===== src/rtl/mem_pkg.sv =====
// mem_pkg: shared definitions for the memory slave.
//   - default widths, depth, latency and out-of-range read data
//   - cmd_e   : command decoded from {wr, rd}
//   - rsp_t   : one response pipeline slot {valid, is_read, err, data}
//   - decode_cmd : {wr, rd} -> cmd_e
package mem_pkg;

  localparam int DEF_ADDR_WIDTH = 4;
  localparam int DEF_DATA_WIDTH = 32;
  localparam int DEF_MEM_SIZE   = 16;
  localparam int DEF_RD_LATENCY = 2;
  localparam logic [DEF_DATA_WIDTH-1:0] DEF_ERR_DATA = 32'hDEAD_BEEF;

  // Encoding matches the {wr, rd} bit pair so decode is a plain cast.
  typedef enum logic [1:0] {
    CMD_IDLE    = 2'b00,
    CMD_RD      = 2'b01,
    CMD_WR      = 2'b10,
    CMD_COLLIDE = 2'b11
  } cmd_e;

  typedef struct packed {
    logic                      valid;
    logic                      is_read;
    logic                      err;
    logic [DEF_DATA_WIDTH-1:0] data;
  } rsp_t;

  function automatic cmd_e decode_cmd(input logic wr, input logic rd);
    return cmd_e'({wr, rd});
  endfunction

endpackage


===== src/rtl/mem_rsp_pipe.sv =====
// mem_rsp_pipe: DEPTH-deep shift register of response slots.
// The last stage is the response output register: its valid/err fields
// follow the previous stage every edge, while its data field only loads
// on a valid read so the read data holds across write responses and idle
// cycles.
// Ports:
//   clk     : clock, all state on posedge
//   reset   : asynchronous active-low flush of every stage
//   rsp_in  : slot entering the pipe at each posedge
//   rsp_out : output register contents
module mem_rsp_pipe
  import mem_pkg::*;
#(
  parameter int DEPTH = DEF_RD_LATENCY
) (
  input  logic clk,
  input  logic reset,
  input  rsp_t rsp_in,
  output rsp_t rsp_out
);

  rsp_t stage [DEPTH];
  rsp_t prev  [DEPTH];

  // prev[i] is whatever stage[i] loads at the next edge.
  always_comb begin
    prev[0] = rsp_in;
    for (int i = 1; i < DEPTH; i++) begin
      prev[i] = stage[i-1];
    end
  end

  always_ff @(posedge clk or negedge reset) begin
    if (!reset) begin
      for (int i = 0; i < DEPTH; i++) begin
        stage[i] <= '0;
      end
    end else begin
      for (int i = 0; i < DEPTH - 1; i++) begin
        stage[i] <= prev[i];
      end
      stage[DEPTH-1].valid   <= prev[DEPTH-1].valid;
      stage[DEPTH-1].is_read <= prev[DEPTH-1].is_read;
      stage[DEPTH-1].err     <= prev[DEPTH-1].err;
      if (prev[DEPTH-1].valid && prev[DEPTH-1].is_read) begin
        stage[DEPTH-1].data <= prev[DEPTH-1].data;
      end
    end
  end

  assign rsp_out = stage[DEPTH-1];

endmodule


===== src/rtl/mem_slave.sv =====
// mem_slave: register-array memory slave with a fixed-latency, in-order
// response for every accepted command.
// Ports:
//   clk     : clock, all state on posedge
//   reset   : asynchronous active-low reset (clears array and responses)
//   wr, rd  : command strobes sampled at posedge (both set = collision)
//   addr    : word address, compared unsigned against MEM_SIZE
//   wdata   : write data
//   rdata   : read data of the most recent read response (held otherwise)
//   slv_rsp : one-cycle pulse per accepted command
//   err     : one-cycle pulse with slv_rsp for collision / out-of-range
module mem_slave
  import mem_pkg::*;
#(
  parameter int                    ADDR_WIDTH = DEF_ADDR_WIDTH,
  parameter int                    DATA_WIDTH = DEF_DATA_WIDTH,
  parameter int                    MEM_SIZE   = DEF_MEM_SIZE,
  parameter int                    RD_LATENCY = DEF_RD_LATENCY,
  parameter logic [DATA_WIDTH-1:0] ERR_DATA   = DEF_ERR_DATA
) (
  input  logic                  clk,
  input  logic                  reset,
  input  logic                  wr,
  input  logic                  rd,
  input  logic [ADDR_WIDTH-1:0] addr,
  input  logic [DATA_WIDTH-1:0] wdata,
  output logic [DATA_WIDTH-1:0] rdata,
  output logic                  slv_rsp,
  output logic                  err
);

  // rsp_t carries data at the package width, so the data path is fixed to it.
  if (DATA_WIDTH != DEF_DATA_WIDTH) begin : g_bad_width
    $error("mem_slave: DATA_WIDTH must equal mem_pkg::DEF_DATA_WIDTH");
  end
  if (RD_LATENCY < 1 || RD_LATENCY > 8) begin : g_bad_latency
    $error("mem_slave: RD_LATENCY must be within 1..8");
  end
  if (MEM_SIZE < 1 || MEM_SIZE > (1 << ADDR_WIDTH)) begin : g_bad_size
    $error("mem_slave: MEM_SIZE must be within 1..2**ADDR_WIDTH");
  end

  localparam int IDX_W = (MEM_SIZE > 1) ? $clog2(MEM_SIZE) : 1;
  // One extra bit so MEM_SIZE == 2**ADDR_WIDTH is representable.
  localparam logic [ADDR_WIDTH:0] MEM_LIMIT = (ADDR_WIDTH+1)'(MEM_SIZE);

  logic [DATA_WIDTH-1:0] mem [MEM_SIZE];

  cmd_e             cmd;
  logic             in_range;
  logic [IDX_W-1:0] idx;
  logic             do_write;
  rsp_t             rsp_in;
  rsp_t             rsp_out;

  always_comb begin
    cmd      = decode_cmd(wr, rd);
    in_range = {1'b0, addr} < MEM_LIMIT;
    idx      = addr[IDX_W-1:0];
    do_write = ((cmd == CMD_WR) || (cmd == CMD_COLLIDE)) && in_range;

    rsp_in         = '0;
    rsp_in.valid   = (cmd != CMD_IDLE);
    // A collision performs only the write, so it never loads rdata.
    rsp_in.is_read = (cmd == CMD_RD);
    rsp_in.err     = (cmd == CMD_COLLIDE) || ((cmd != CMD_IDLE) && !in_range);
    if (cmd == CMD_RD) begin
      // Snapshot taken from the pre-edge array; later writes cannot
      // disturb a read already in flight.
      rsp_in.data = in_range ? mem[idx] : ERR_DATA;
    end
  end

  always_ff @(posedge clk or negedge reset) begin
    if (!reset) begin
      for (int i = 0; i < MEM_SIZE; i++) begin
        mem[i] <= '0;
      end
    end else if (do_write) begin
      mem[idx] <= wdata;
    end
  end

  mem_rsp_pipe #(
    .DEPTH (RD_LATENCY)
  ) u_rsp_pipe (
    .clk     (clk),
    .reset   (reset),
    .rsp_in  (rsp_in),
    .rsp_out (rsp_out)
  );

  assign slv_rsp = rsp_out.valid;
  assign err     = rsp_out.err;
  assign rdata   = rsp_out.data;

endmodule

===== config.mk =====
export PLATFORM = ihp-sg13g2
export DESIGN_NAME = mem_slave
export DESIGN_NICKNAME = d
export VERILOG_FILES = /design/src/rtl/mem_pkg.sv /design/src/rtl/mem_rsp_pipe.sv /design/src/rtl/mem_slave.sv
export SDC_FILE = /design/constraint.sdc
export NUM_CORES = 1
export LEC_CHECK = 0
export ABC_CLOCK_PERIOD_IN_PS = 960
export BUFFER_PORTS_ARGS = -buffer_cell sg13g2_buf_2
export CAP_MARGIN = 20
export CORE_MARGIN = 20
export CORE_UTILIZATION = 62
export CTS_BUF_LIST = sg13g2_buf_4 sg13g2_buf_8
export CTS_CLUSTER_DIAMETER = 200
export DETAILED_ROUTE_END_ITERATION = 12
export GPL_ROUTABILITY_DRIVEN = 0
export PLACE_DENSITY = 0.83
export SLEW_MARGIN = 20
export SYNTH_ARGS = -nofsm -noshare
export SYNTH_HDL_FRONTEND = slang
export SYNTH_HIERARCHICAL = 1
export SYNTH_SLANG_ARGS = --single-unit

===== constraint.sdc =====
create_clock -name clk -period 0.96 [get_ports clk]
set_input_delay 0.048 -clock clk [delete_from_list [all_inputs] [get_ports clk]]
set_output_delay 0.048 -clock clk [all_outputs]
set_load 0.03 [all_outputs]

* Yosys cells after proc, flatten, opt, wreduce, memory -nomap -nowiden
Index checks and enable logic that the tools add are counted.
** Operators by class
- Add/sub/neg operators :: 0
- $mul :: 0
- Divide/modulo/power cells :: 0
- Order comparisons :: 2
- Equal/unequal tests :: 3
- Shift operators :: 0
- Mux-type cells :: 7
- Bitwise operators :: 1
- Reduce and logical (&&, ||, !) cells :: 4
** Operators with widths (number)
- bitwise mux 512 bit :: 1
- binary-select mux 32 bit (select 4 bit) :: 1
- demux 32 bit (select 4 bit) :: 1
- 2-to-1 mux 32 bit :: 4
- greater-or-equal comparator 5 bit, second input constant :: 1
- less-than comparator 5 x 1 -> 1 bit, second input constant :: 1
- NOT 4 -> 5 bit :: 1
- == test 2 bit, second input constant :: 2
- == test 2 x 1 -> 1 bit, second input constant :: 1
- logical AND 1 bit :: 2
- nonzero test 2 bit :: 1
- logical OR 1 bit :: 1
** Storage, ports and cells
- Register bits :: 581
- Bits in latches :: 0
- RAM bits :: 0
- Bits in read-only memories :: 0
- Bits of input ports :: 40
- Output and inout bits :: 34
- Memories :: 0

* Depth between registers and ports, before layout
Gate-level depths: netlist (run 1).
- Word-level depth :: 6
- Depth in mapped cells :: 8
- Mapped depth without buffers :: 4

* Modules after synthesis
Netlist (run 1), hierarchy kept.
** By module, submodules not included
- mem_slave :: instances 1, cells an instance 1809, area an instance 44836.2 um^2
- mem_rsp_pipe :: instances 1, cells an instance 106, area an instance 4095.1 um^2

* Worst setup path after synthesis (run 1)
OpenSTA, ideal clock, no wires.
- Path kind :: input-to-reg
- Start :: in wr
- End :: reg mem[225] (netlist bit)
- Setup time :: 122 ps
- Arrival time :: 749 ps
- Setup slack :: 88 ps
- Stages :: 7
- Path through :: buf_16 > nor2b_2 > nand2_2 > nor3_2 > buf_8 > buf_16 > mux2_1
** On the way
- Longest elaborated chain between the ends :: 2
** Ends and longest elaborated chain
- start: declaration :: line mem_slave.sv:23 : input logic wr,
- == test 2 bit :: line mem_slave.sv:60 : do_write = ((cmd == CMD_WR) || (cmd == CMD_COLLIDE)) && in_range;
- logical OR 1 bit * :: line mem_slave.sv:60
- end signal: indexed assignment :: line mem_slave.sv:80 : mem[idx] <= wdata;
- end: declaration :: line mem_slave.sv:47 : logic [DATA_WIDTH-1:0] mem [MEM_SIZE];
Every way passes the cells marked *; elsewhere a longest branch is shown, timed or not.
A chain may end at the register's enable or synchronous reset.

==> impl_metrics.yaml, run 1 <==
setup_path:
  arrival_ns: 1.09
  required_ns: 1.14
  r2r_end: "u_rsp_pipe/prev[15]$_DFF_PN0_"
  cpPeakStageDelay_ns: 0.22
  critPathMaxFanout: 2
  path_cells: "nand2b_1 > nand3_1 > nand4_1 > o21ai_1"
  slowest_stage: "o21ai_1"
  start_kind: "register"
  reg2reg_slack_ns: 0.06
  r2r_cells: 4
  crit_family: "simple AND/OR/NAND/NOR gates"
  worstSetupPathType: "register to register"
  cp.buffers_inverters: 0
  r2r_start: "mem[239]$_DFFE_PN0P_"
  end_kind: "register"
logic_synthesis:
  yosysWarnings: 4
  syn_area_mm2: 0.0489
  synthesis.nets: 1954
  syn_area_per_cell_um2: 25.5
  syn_inst: 1914
timing:
  drv_fanout: 1
  grt_setup_unrepaired: "false"
  finalHoldViolations: 0
  layout_setup_ws_ns: 0.0564
  fmax_mhz: 1110
  finalCritPeriodShare_pct: 94.1
  drv_slew: 0
  clock_skew_ns: 0.00884
  tightest_slew_ns: 0.236
  finalSetupViolCount: 0
  final.min_clock_period_ns: 0.904
  max_slew_margin_pct: 90.6
detailed_routing:
  num_vias: 16600
  wl_um: 88700
  drt-initial-drc-count: 955
  avgViaCountPerCell: 7.00
  post_drt_wl_per_cell_um: 37.4
  drc: 0
  antenna_left: 0
  first_pass_iters: 5
floorplan:
  die_area_mm2: 0.103
  num_rows: 73
  nWellTaps: 0
  chipHeight_um: 321
  fp.dieW_um: 321
  start_util_pct: 63.2
  coreArea_mm2: 0.0774
  pin_count: 74
worst_hold_path:
  hold_end: "u_rsp_pipe/prev[34]$_DFF_PN0_"
  hold_depth: 3
  hold_class: "primary input to register"
  hold_start: "wr"
clock_network:
  cts_tree: "built"
  htree_levels: 4
  path_clk_slew_ns: 0.03
  clockBufferDepth: 3
  ctsRootBufferMaster: "buf_8"
  insertion_delay_ns: 0.36
  post-cts-setup-buffers: 0
  clkSinkCount: 581
  cts_made_buffers: 90
power_and_ir_drop:
  p_comb_share_pct: 11.0
  power.net_switching_mw: 10.3
  ir_drop_mv: 17.4
  p_clk_share_pct: 21.9
  power.total_mw: 61.4
  leakage_nw: 1890
  power_frac_seq_pct: 67.1
  p_per_area_mw_per_mm2: 1100
  switching_share_pct: 16.8
  internal_power_mw: 51.0
global_route:
  grt_pass1_wl_um: 134000
  overflow: 0
  grt_pass1_vias: 17800
  grt_antenna_before_repair: 0
  grt_usage_pct: 11.1
  grt_start_max_net_pins: 17
place:
  dpl.hpwl_um: 65200
  portBuffers: 73
  placedCellCount: 2243
  dpl_cell_area_mm2: 0.0529
  place_ws_ns: -0.261
finish:
  drive_above_1_share_pct: 19.1
  nFillCells: 2869
  nets: 2403
  layoutNonFillerInstCount: 2369
  synthToLayoutAreaGrowth_pct: 13.9
  n_antenna_cell: 0
  fin_area_mm2: 0.0557
status:
  status: "complete, but fails checks"
  violations: "fanout limit"
job:
  maxCapViolCount: 0
area by class of cell:
cell class / instances / area [um^2] / share of cell area (%)
flip-flops and latches: 581 / 28500 / 51.1
multi-input cells: 1124 / 17000 / 30.4
repair buffers: 566 / 7970 / 14.3
clock buffers: 98 / 2310 / 4.15
how the worst max path moves through the flow:
stage                          from                            end  slack, ns  cells past startpoint
2_1_floorplan                    wr           mem[225]$_DFFE_PN0P_       0.09                      7
3_3_place_gp                addr[0]  u_rsp_pipe/prev[18]$_DFF_PN0_      -0.21                      9
6_report       mem[239]$_DFFE_PN0P_  u_rsp_pipe/prev[15]$_DFF_PN0_       0.06                      4
3_5_place_dp                addr[1]   u_rsp_pipe/prev[0]$_DFF_PN0_      -0.26                      8
5_1_grt        mem[510]$_DFFE_PN0P_  u_rsp_pipe/prev[30]$_DFF_PN0_       0.01                      5
4_1_cts                     addr[1]   u_rsp_pipe/prev[4]$_DFF_PN0_       0.07                      9
cell usage in the layout, fill, tap and decap left out:
cell type	instances
a22oi_1	32
and2_1	3
and3_1	1
buf_1	211
buf_16	32
buf_2	152
buf_4	24
buf_8	216
dfrbpq_1	581
dlygate4sd3_1	29
mux2_1	540
mux2_2	4
mux4_1	64
nand2_1	128
nand2_2	4
nand2b_1	129
nand2b_2	3
nand3_1	129
nand4_1	32
nor2_1	4
nor2_2	9
nor2b_1	2
nor2b_2	3
nor3_2	4
o21ai_1	32
or2_2	1
sequential cells by signal, summed over array words and instances (netlist names):
register,count
u_rsp_pipe/prev,35
u_rsp_pipe/rsp_out,34
mem,512
power groups by stage:
| stage | Combinational (mW) | Sequential (mW) | Clock [mW] |
|---|---|---|---|
| finish | 6.76 | 41.2 | 13.4 |
| global route | 7.27 | 41.5 | 14.3 |
| CTS | 6.76 | 41.2 | 13.4 |
| detailed placement | 6.62 | 41.4 | 0 |
| global placement | 6.33 | 41.2 | 0 |
| floorplan | 4.72 | 40.8 | 0 |
stage by stage:
| stage | TNS [ns] | hold WS (ns) | utilization [%] |
|---|---|---|---|
| after detailed placement | -65.01 | 0.186 | 68.4 |
| final | 0 | 0.0419 | 72.0 |
| after floorplan | 0 | 0.139 | - |
| after global routing | 0 | 0.0203 | 72.0 |
| after CTS | 0 | 0.0171 | 72.0 |
| after global placement | -51.47 | 0.185 | 68.4 |
layer usage:
layer / routed length, um / share of wire (%) / GRT usage [%]
Metal2: 46300 / 52 / 27.4
Metal3: 39700 / 45 / 17.8
Metal4: 2660 / 3.0 / 0.312
Metal5: 0 / 0 / 0
timing repair:
action                                  in CTS  in global routing
hold endpoints to repair                    72                  0
endpoints found under the setup margin       0                  1
hold buffers                                29                  0
gates resized for setup                      0                  0
worst min-delay path: stages:
cell	delay, ns
buf_2	0.09
buf_1	0.11
or2_2	0.09
No activity file was read; power rests on OpenSTA's default activity.
==> run 2, diff against run 1 <==
==> constraint.sdc (replaced) <==
create_clock -name clk -period 0.96 [get_ports clk]
set_input_delay 0.192 -clock clk [delete_from_list [all_inputs] [get_ports clk]]
set_output_delay 0.192 -clock clk [all_outputs]
set_load 0.03 [all_outputs]
==> run 2 against run 1 <==
The flow still finishes with violations (fanout limit). Count of clock-buffer cells in the layout is the same. Non-clock buffer count decreased by 20. Worst setup slack got worse by 0.056 ns. Final cell count shrank 0.84%. Clock power about the same. Design area barely moved. Via count is 0.90% higher. Critical path depth rose by 3. Largest power group unchanged. Flip-flop and latch count unchanged. Hold slack gained 0.015 ns. Sequential share of layout area hardly changed. Utilization hardly changed.
==> impl_metrics.yaml, run 2 (synthesis results as in run 1) <==
status:
  status: "complete, but fails checks"
  violations: "fanout limit"
setup_path:
  end_kind: "register"
  cpPeakStageDelay_ns: 0.18
  start_kind: "primary input"
  crit_family: "simple AND/OR/NAND/NOR gates"
  cp.buffers_inverters: 3
  slowest_stage: "nor2b_2"
  cpMostUsedCell: "buf_8"
  worstSetupPathType: "primary input to register"
  path_cells: "buf_2 > nor2b_2 > nand2_2 > nor3_2 > buf_8 > buf_8 > mux2_1"
  arrival_ns: 1.19
  required_ns: 1.19
  critPathMaxFanout: 8
finish:
  drive_above_1_share_pct: 20.2
  layoutNonFillerInstCount: 2349
  final_common_cell: "dfrbpq_1"
  largest_register: "mem"
  n_antenna_cell: 0
  nets: 2383
  finish.utilization_pct: 72.0
  nFillCells: 2852
  synthToLayoutAreaGrowth_pct: 13.9
  layout_common_cells: "dfrbpq_1 (581), mux2_1 (540), buf_8 (225)"
  largest_reg_flops: 512
clock_network:
  ctsRootBufferMaster: "buf_8"
  clockBufferDepth: 3
  clkSinkCount: 581
  cts_made_buffers: 90
  cts_tree: "built"
  path_clk_slew_ns: 0.03
  htree_levels: 4
  insertion_delay_ns: 0.36
place:
  portBuffers: 73
  placedCellCount: 2242
  dpl.hpwl_um: 65200
floorplan:
  die_area_mm2: 0.103
  start_util_pct: 63.2
  fp.dieW_um: 321
  coreArea_mm2: 0.0774
  num_rows: 73
  nWellTaps: 0
  chipHeight_um: 321
  pin_count: 74
timing:
  final.min_clock_period_ns: 0.960
  fmax_mhz: 1040
  finalSetupViolCount: 0
  max_slew_margin_pct: 90.1
  finalCritPeriodShare_pct: 100
  finalHoldViolations: 0
  drv_fanout: 1
  tightest_slew_ns: 0.249
  clock_skew_ns: 0.0105
  drv_slew: 0
power_and_ir_drop:
  ir_drop_mv: 30.8
  p_per_area_mw_per_mm2: 1100
  leakage_nw: 1900
detailed_routing:
  post_drt_wl_per_cell_um: 38.4
  drc: 0
  num_vias: 16700
  wl_metal3_um: 39000
  avgViaCountPerCell: 7.12
  wl_um: 90300
  dr_wl_metal4_um: 2580
  first_pass_iters: 5
  drt-initial-drc-count: 771
  antenna_left: 0
  highest_layer: "Metal4"
  wirelength_metal2_um: 48700
global_route:
  grt_antenna_before_repair: 0
  grt_pass1_wl_um: 136000
  grt_pass1_vias: 17800
  grt_start_max_net_pins: 17
  overflow: 0
  grt_usage_pct: 11.3
worst_hold_path:
  hold_class: "primary input to register"
job:
  maxCapViolCount: 0
run 2: per-layer routing:
metal	vias to the layer above	track usage (%)
Metal5	-	0
Metal4	0	0.249
Metal3	375	17.6
Metal2	8179	28.4
Metal1	8175	-
run 2: final cells by class:
class                   count  area (um^2)  share of cell area [%]
flip-flops and latches    581        28500                    51.1
clock buffers              98         2310                    4.15
multi-input cells        1124        17000                    30.5
repair buffers            546         7920                    14.2
run 2: worst register-to-register path, stage by stage (launching register included):
cell and delay, ns:
dfrbpq_1 0.19, nand2_1 0.06, nand3_1 0.06, nand4_1 0.24, o21ai_1 0.14
run 2: final timing paths:
check	startpoint	end	slack, ns	cells after the start
worst min register to register	u_rsp_pipe/prev[32]$_DFF_PN0_	u_rsp_pipe/rsp_out[32]$_DFF_PN0_	0.20	0
max in group asynchronous	reset	mem[365]$_DFFE_PN0P_	0.26	6
worst max register to register	mem[137]$_DFFE_PN0P_	u_rsp_pipe/prev[9]$_DFF_PN0_	0.13	4
worst max-delay path	wr	mem[231]$_DFFE_PN0P_	0.00002	7
worst min-delay path	wdata[29]	mem[125]$_DFFE_PN0P_	0.06	2
min in group asynchronous	reset	mem[190]$_DFFE_PN0P_	0.14	2
run 2: metrics by stage:
| step | setup slack (ns) | setup TNS [ns] | cell area [um^2] | hold slack, ns | total power, mW |
|---|---|---|---|---|---|
| after floorplan | -0.0497 | -5.42 | 49500 | 0.184 | 45.6 |
| after global placement | -0.362 | -120.05 | 53100 | 0.187 | 47.6 |
| after detailed placement | -0.818 | -137.71 | 53200 | 0.194 | 48.1 |
| after CTS | 0.0168 | 0 | 55600 | 0.0184 | 61.4 |
| after global routing | -0.00640 | -0.00640 | 55700 | 0.0143 | 63.1 |
| final | 0.0000205 | 0 | 55700 | 0.0570 | 61.5 |
run 2: repair_timing:
item                                   4_1_cts  5_1_grt
endpoints found under the hold margin        1        0
setup buffers                                2        6
setup endpoints to repair                   16       16
resized for setup                            9        4
hold buffers                                 1        0
pin swaps                                    1        6
run 2: where the power goes:
group,switching [mW],internal (mW)
Clock,5.95,7.50
Combinational,2.59,4.23
Sequential,1.90,39.3
Total,10.4,51.0
==> run 3, diff against run 2 <==
--- a/config.mk
+++ b/config.mk
@@ -5,16 +5,17 @@
 export SDC_FILE = /design/constraint.sdc
 export NUM_CORES = 1
 export LEC_CHECK = 0
+export ABC_AREA = 1
 export ABC_CLOCK_PERIOD_IN_PS = 960
 export BUFFER_PORTS_ARGS = -buffer_cell sg13g2_buf_2
 export CAP_MARGIN = 20
 export CORE_MARGIN = 20
-export CORE_UTILIZATION = 62
+export CORE_UTILIZATION = 63
 export CTS_BUF_LIST = sg13g2_buf_4 sg13g2_buf_8
 export CTS_CLUSTER_DIAMETER = 200
 export DETAILED_ROUTE_END_ITERATION = 12
 export GPL_ROUTABILITY_DRIVEN = 0
-export PLACE_DENSITY = 0.83
+export PLACE_DENSITY = 0.84
 export SLEW_MARGIN = 20
 export SYNTH_ARGS = -nofsm -noshare
 export SYNTH_HDL_FRONTEND = slang
==> run 3 against run 2 <==
The flow finishes with violations (fanout limit, setup timing). Critical endpoint is now u_rsp_pipe/prev[31]$_DFF_PN0_. Die area rose by 6.5%. Design area rose by 11%. Area after synthesis is 9.2% higher. Non-clock buffer count increased by 180. Power grew 1.3%. Clock power barely moved. Highest routed layer is now Metal5. Combinational power is 15% higher. Global-route usage up 2.9 points. Clock skew is 0.0040 ns higher. Critical path depth rose by 4. Sequential share of layout area is 4.9 points lower. Sequential power is 1% lower.
==> impl_metrics.yaml, run 3 <==
finish:
  nets: 3757
  largest_register: "mem"
  largest_reg_flops: 512
  nFillCells: 3317
  drive_above_1_share_pct: 32.0
  final_common_cell: "dfrbpq_1"
  finish.utilization_pct: 73.8
  n_antenna_cell: 0
  layout_common_cells: "dfrbpq_1 (581), nand2_1 (552), buf_8 (323)"
  synthToLayoutAreaGrowth_pct: 15.4
clock_network:
  cts_tree: "built"
  clockBufferDepth: 3
  path_clk_slew_ns: 0.03
  clkSinkCount: 581
  htree_levels: 4
  insertion_delay_ns: 0.36
  cts_made_buffers: 90
  ctsRootBufferMaster: "buf_8"
global_route:
  grt_usage_pct: 14.1
  metal3_usage_pct: 21.6
  metal4_usage_pct: 0.912
  overflow: 0
  grt_start_max_net_pins: 17
  grt_pass1_vias: 24400
  grt_antenna_before_repair: 0
  grtUsagemetal2_pct: 35.4
  grt_pass1_wl_um: 182000
  busiest_layer: "Metal2"
floorplan:
  chipHeight_um: 331
  num_rows: 76
  nWellTaps: 0
  coreArea_mm2: 0.0834
  die_area_mm2: 0.110
  start_util_pct: 64.0
  fp.dieW_um: 331
  pin_count: 74
timing:
  tightest_slew_ns: 0.269
  finalCritPeriodShare_pct: 102
  fmax_mhz: 1020
  drv_slew: 0
  final.min_clock_period_ns: 0.978
  layout_setup_ws_ns: -0.0178
  finalHoldViolations: 0
  max_slew_margin_pct: 89.3
  drv_fanout: 1
  grt_setup_unrepaired: "true"
  hold_slack_ns: 0.0615
  finalSetupViolCount: 4
  clock_skew_ns: 0.0144
logic_synthesis:
  synthesis.nets: 3201
  syn_area_mm2: 0.0534
  syn_area_per_cell_um2: 16.9
  syn_inst: 3161
  yosysWarnings: 4
setup_path:
  cpMostUsedCell: "nor2_2"
  slowest_stage: "nand3_1"
  path_cells: "buf_4 > buf_4 > buf_8 > buf_16 > buf_2 > nand3_1 > nand2_2 > nor2_2 > nor2_2 > nor2_2 > a21oi_2"
  start_kind: "primary input"
  worstSetupPathType: "primary input to register"
  cpPeakStageDelay_ns: 0.15
  cp.buffers_inverters: 5
  crit_family: "buffers and inverters"
  critPathMaxFanout: 8
  arrival_ns: 1.20
  required_ns: 1.18
  end_kind: "register"
power_and_ir_drop:
  p_clk_share_pct: 21.9
  switching_share_pct: 20.2
  power_frac_seq_pct: 65.5
  internal_power_mw: 49.7
  ir_drop_mv: 23.2
  p_comb_share_pct: 12.6
  p_per_area_mw_per_mm2: 1010
  power.net_switching_mw: 12.6
  leakage_nw: 1940
worst_hold_path:
  hold_class: "primary input to register"
detailed_routing:
  drt-initial-drc-count: 1697
  first_pass_iters: 5
  antenna_left: 0
  avgViaCountPerCell: 6.73
  num_vias: 25100
  wl_um: 120000
  post_drt_wl_per_cell_um: 32.3
  drc: 0
status:
  violations: "fanout limit, setup timing"
  status: "complete, but fails checks"
place:
  portBuffers: 73
  dpl.hpwl_um: 89800
job:
  maxCapViolCount: 0
-- run 3: routing by layer --
layer,up-vias,routed length [um]
Metal1,11800,-
Metal2,11900,59600
Metal3,1273,51200
Metal4,44,9040
Metal5,-,425
-- run 3: final timing paths --
path                                               startpoint                                  to  slack (ns)  cells past startpoint
worst max-delay path                                  addr[1]       u_rsp_pipe/prev[31]$_DFF_PN0_       -0.02                     11
worst min-delay path                                wdata[29]                mem[317]$_DFFE_PN0P_        0.06                      3
worst max register to register  u_rsp_pipe/prev[33]$_DFF_PN0_  u_rsp_pipe/rsp_out[30]$_DFFE_PN0P_        0.09                      4
worst min register to register  u_rsp_pipe/prev[32]$_DFF_PN0_    u_rsp_pipe/rsp_out[32]$_DFF_PN0_        0.20                      0
max in group asynchronous                               reset                 mem[88]$_DFFE_PN0P_        0.40                      4
min in group asynchronous                               reset                mem[469]$_DFFE_PN0P_        0.15                      2
-- run 3: power by group through the flow --
stage	sequential (mW)	clock [mW]	combinational [mW]
2_1_floorplan	40.4	0	4.96
3_3_place_gp	40.7	0	7.07
3_5_place_dp	40.9	0	7.54
4_1_cts	40.7	13.5	7.67
5_1_grt	41.0	14.4	8.58
6_report	40.8	13.6	7.86
-- run 3: layout make-up --
type | instances | area, um^2 | share of cell area (%)
clock buffer | 98 | 2310 | 3.75
multi-input combinational | 2272 | 20200 | 32.9
inverter | 46 | 299 | 0.486
sequential | 581 | 28500 | 46.2
timing repair buffer | 726 | 10300 | 16.7
-- run 3: stage by stage --
| stage | setup TNS, ns | power [mW] | cell area (um^2) | setup slack, ns | std cells |
|---|---|---|---|---|---|
| CTS | -0.00583 | 61.9 | 61300 | -0.00583 | 3718 |
| global route | -0.0208 | 64.0 | 61600 | -0.0159 | 3723 |
| finish | -0.0513 | 62.3 | 61600 | -0.0178 | 3723 |
| floorplan | -8.84 | 45.4 | 54200 | -0.0800 | 3161 |
| detailed placement | -150.28 | 48.5 | 59000 | -0.481 | 3619 |
| global placement | -130.64 | 47.8 | 59000 | -0.395 | 3618 |
-- run 3: worst register-to-register path, stage by stage (launching register included) --
cell and delay, ns:
dfrbpq_1 0.22, buf_2 0.20, buf_2 0.17, nand3_1 0.13, nand2_2 0.05
-- run 3: what timing repair did --
action,4_1_cts,5_1_grt
endpoints found under the hold margin,2,4
resized for setup,9,26
hold buffers,1,4
setup buffers,0,1
pin swaps,0,6
setup endpoints to repair,29,54
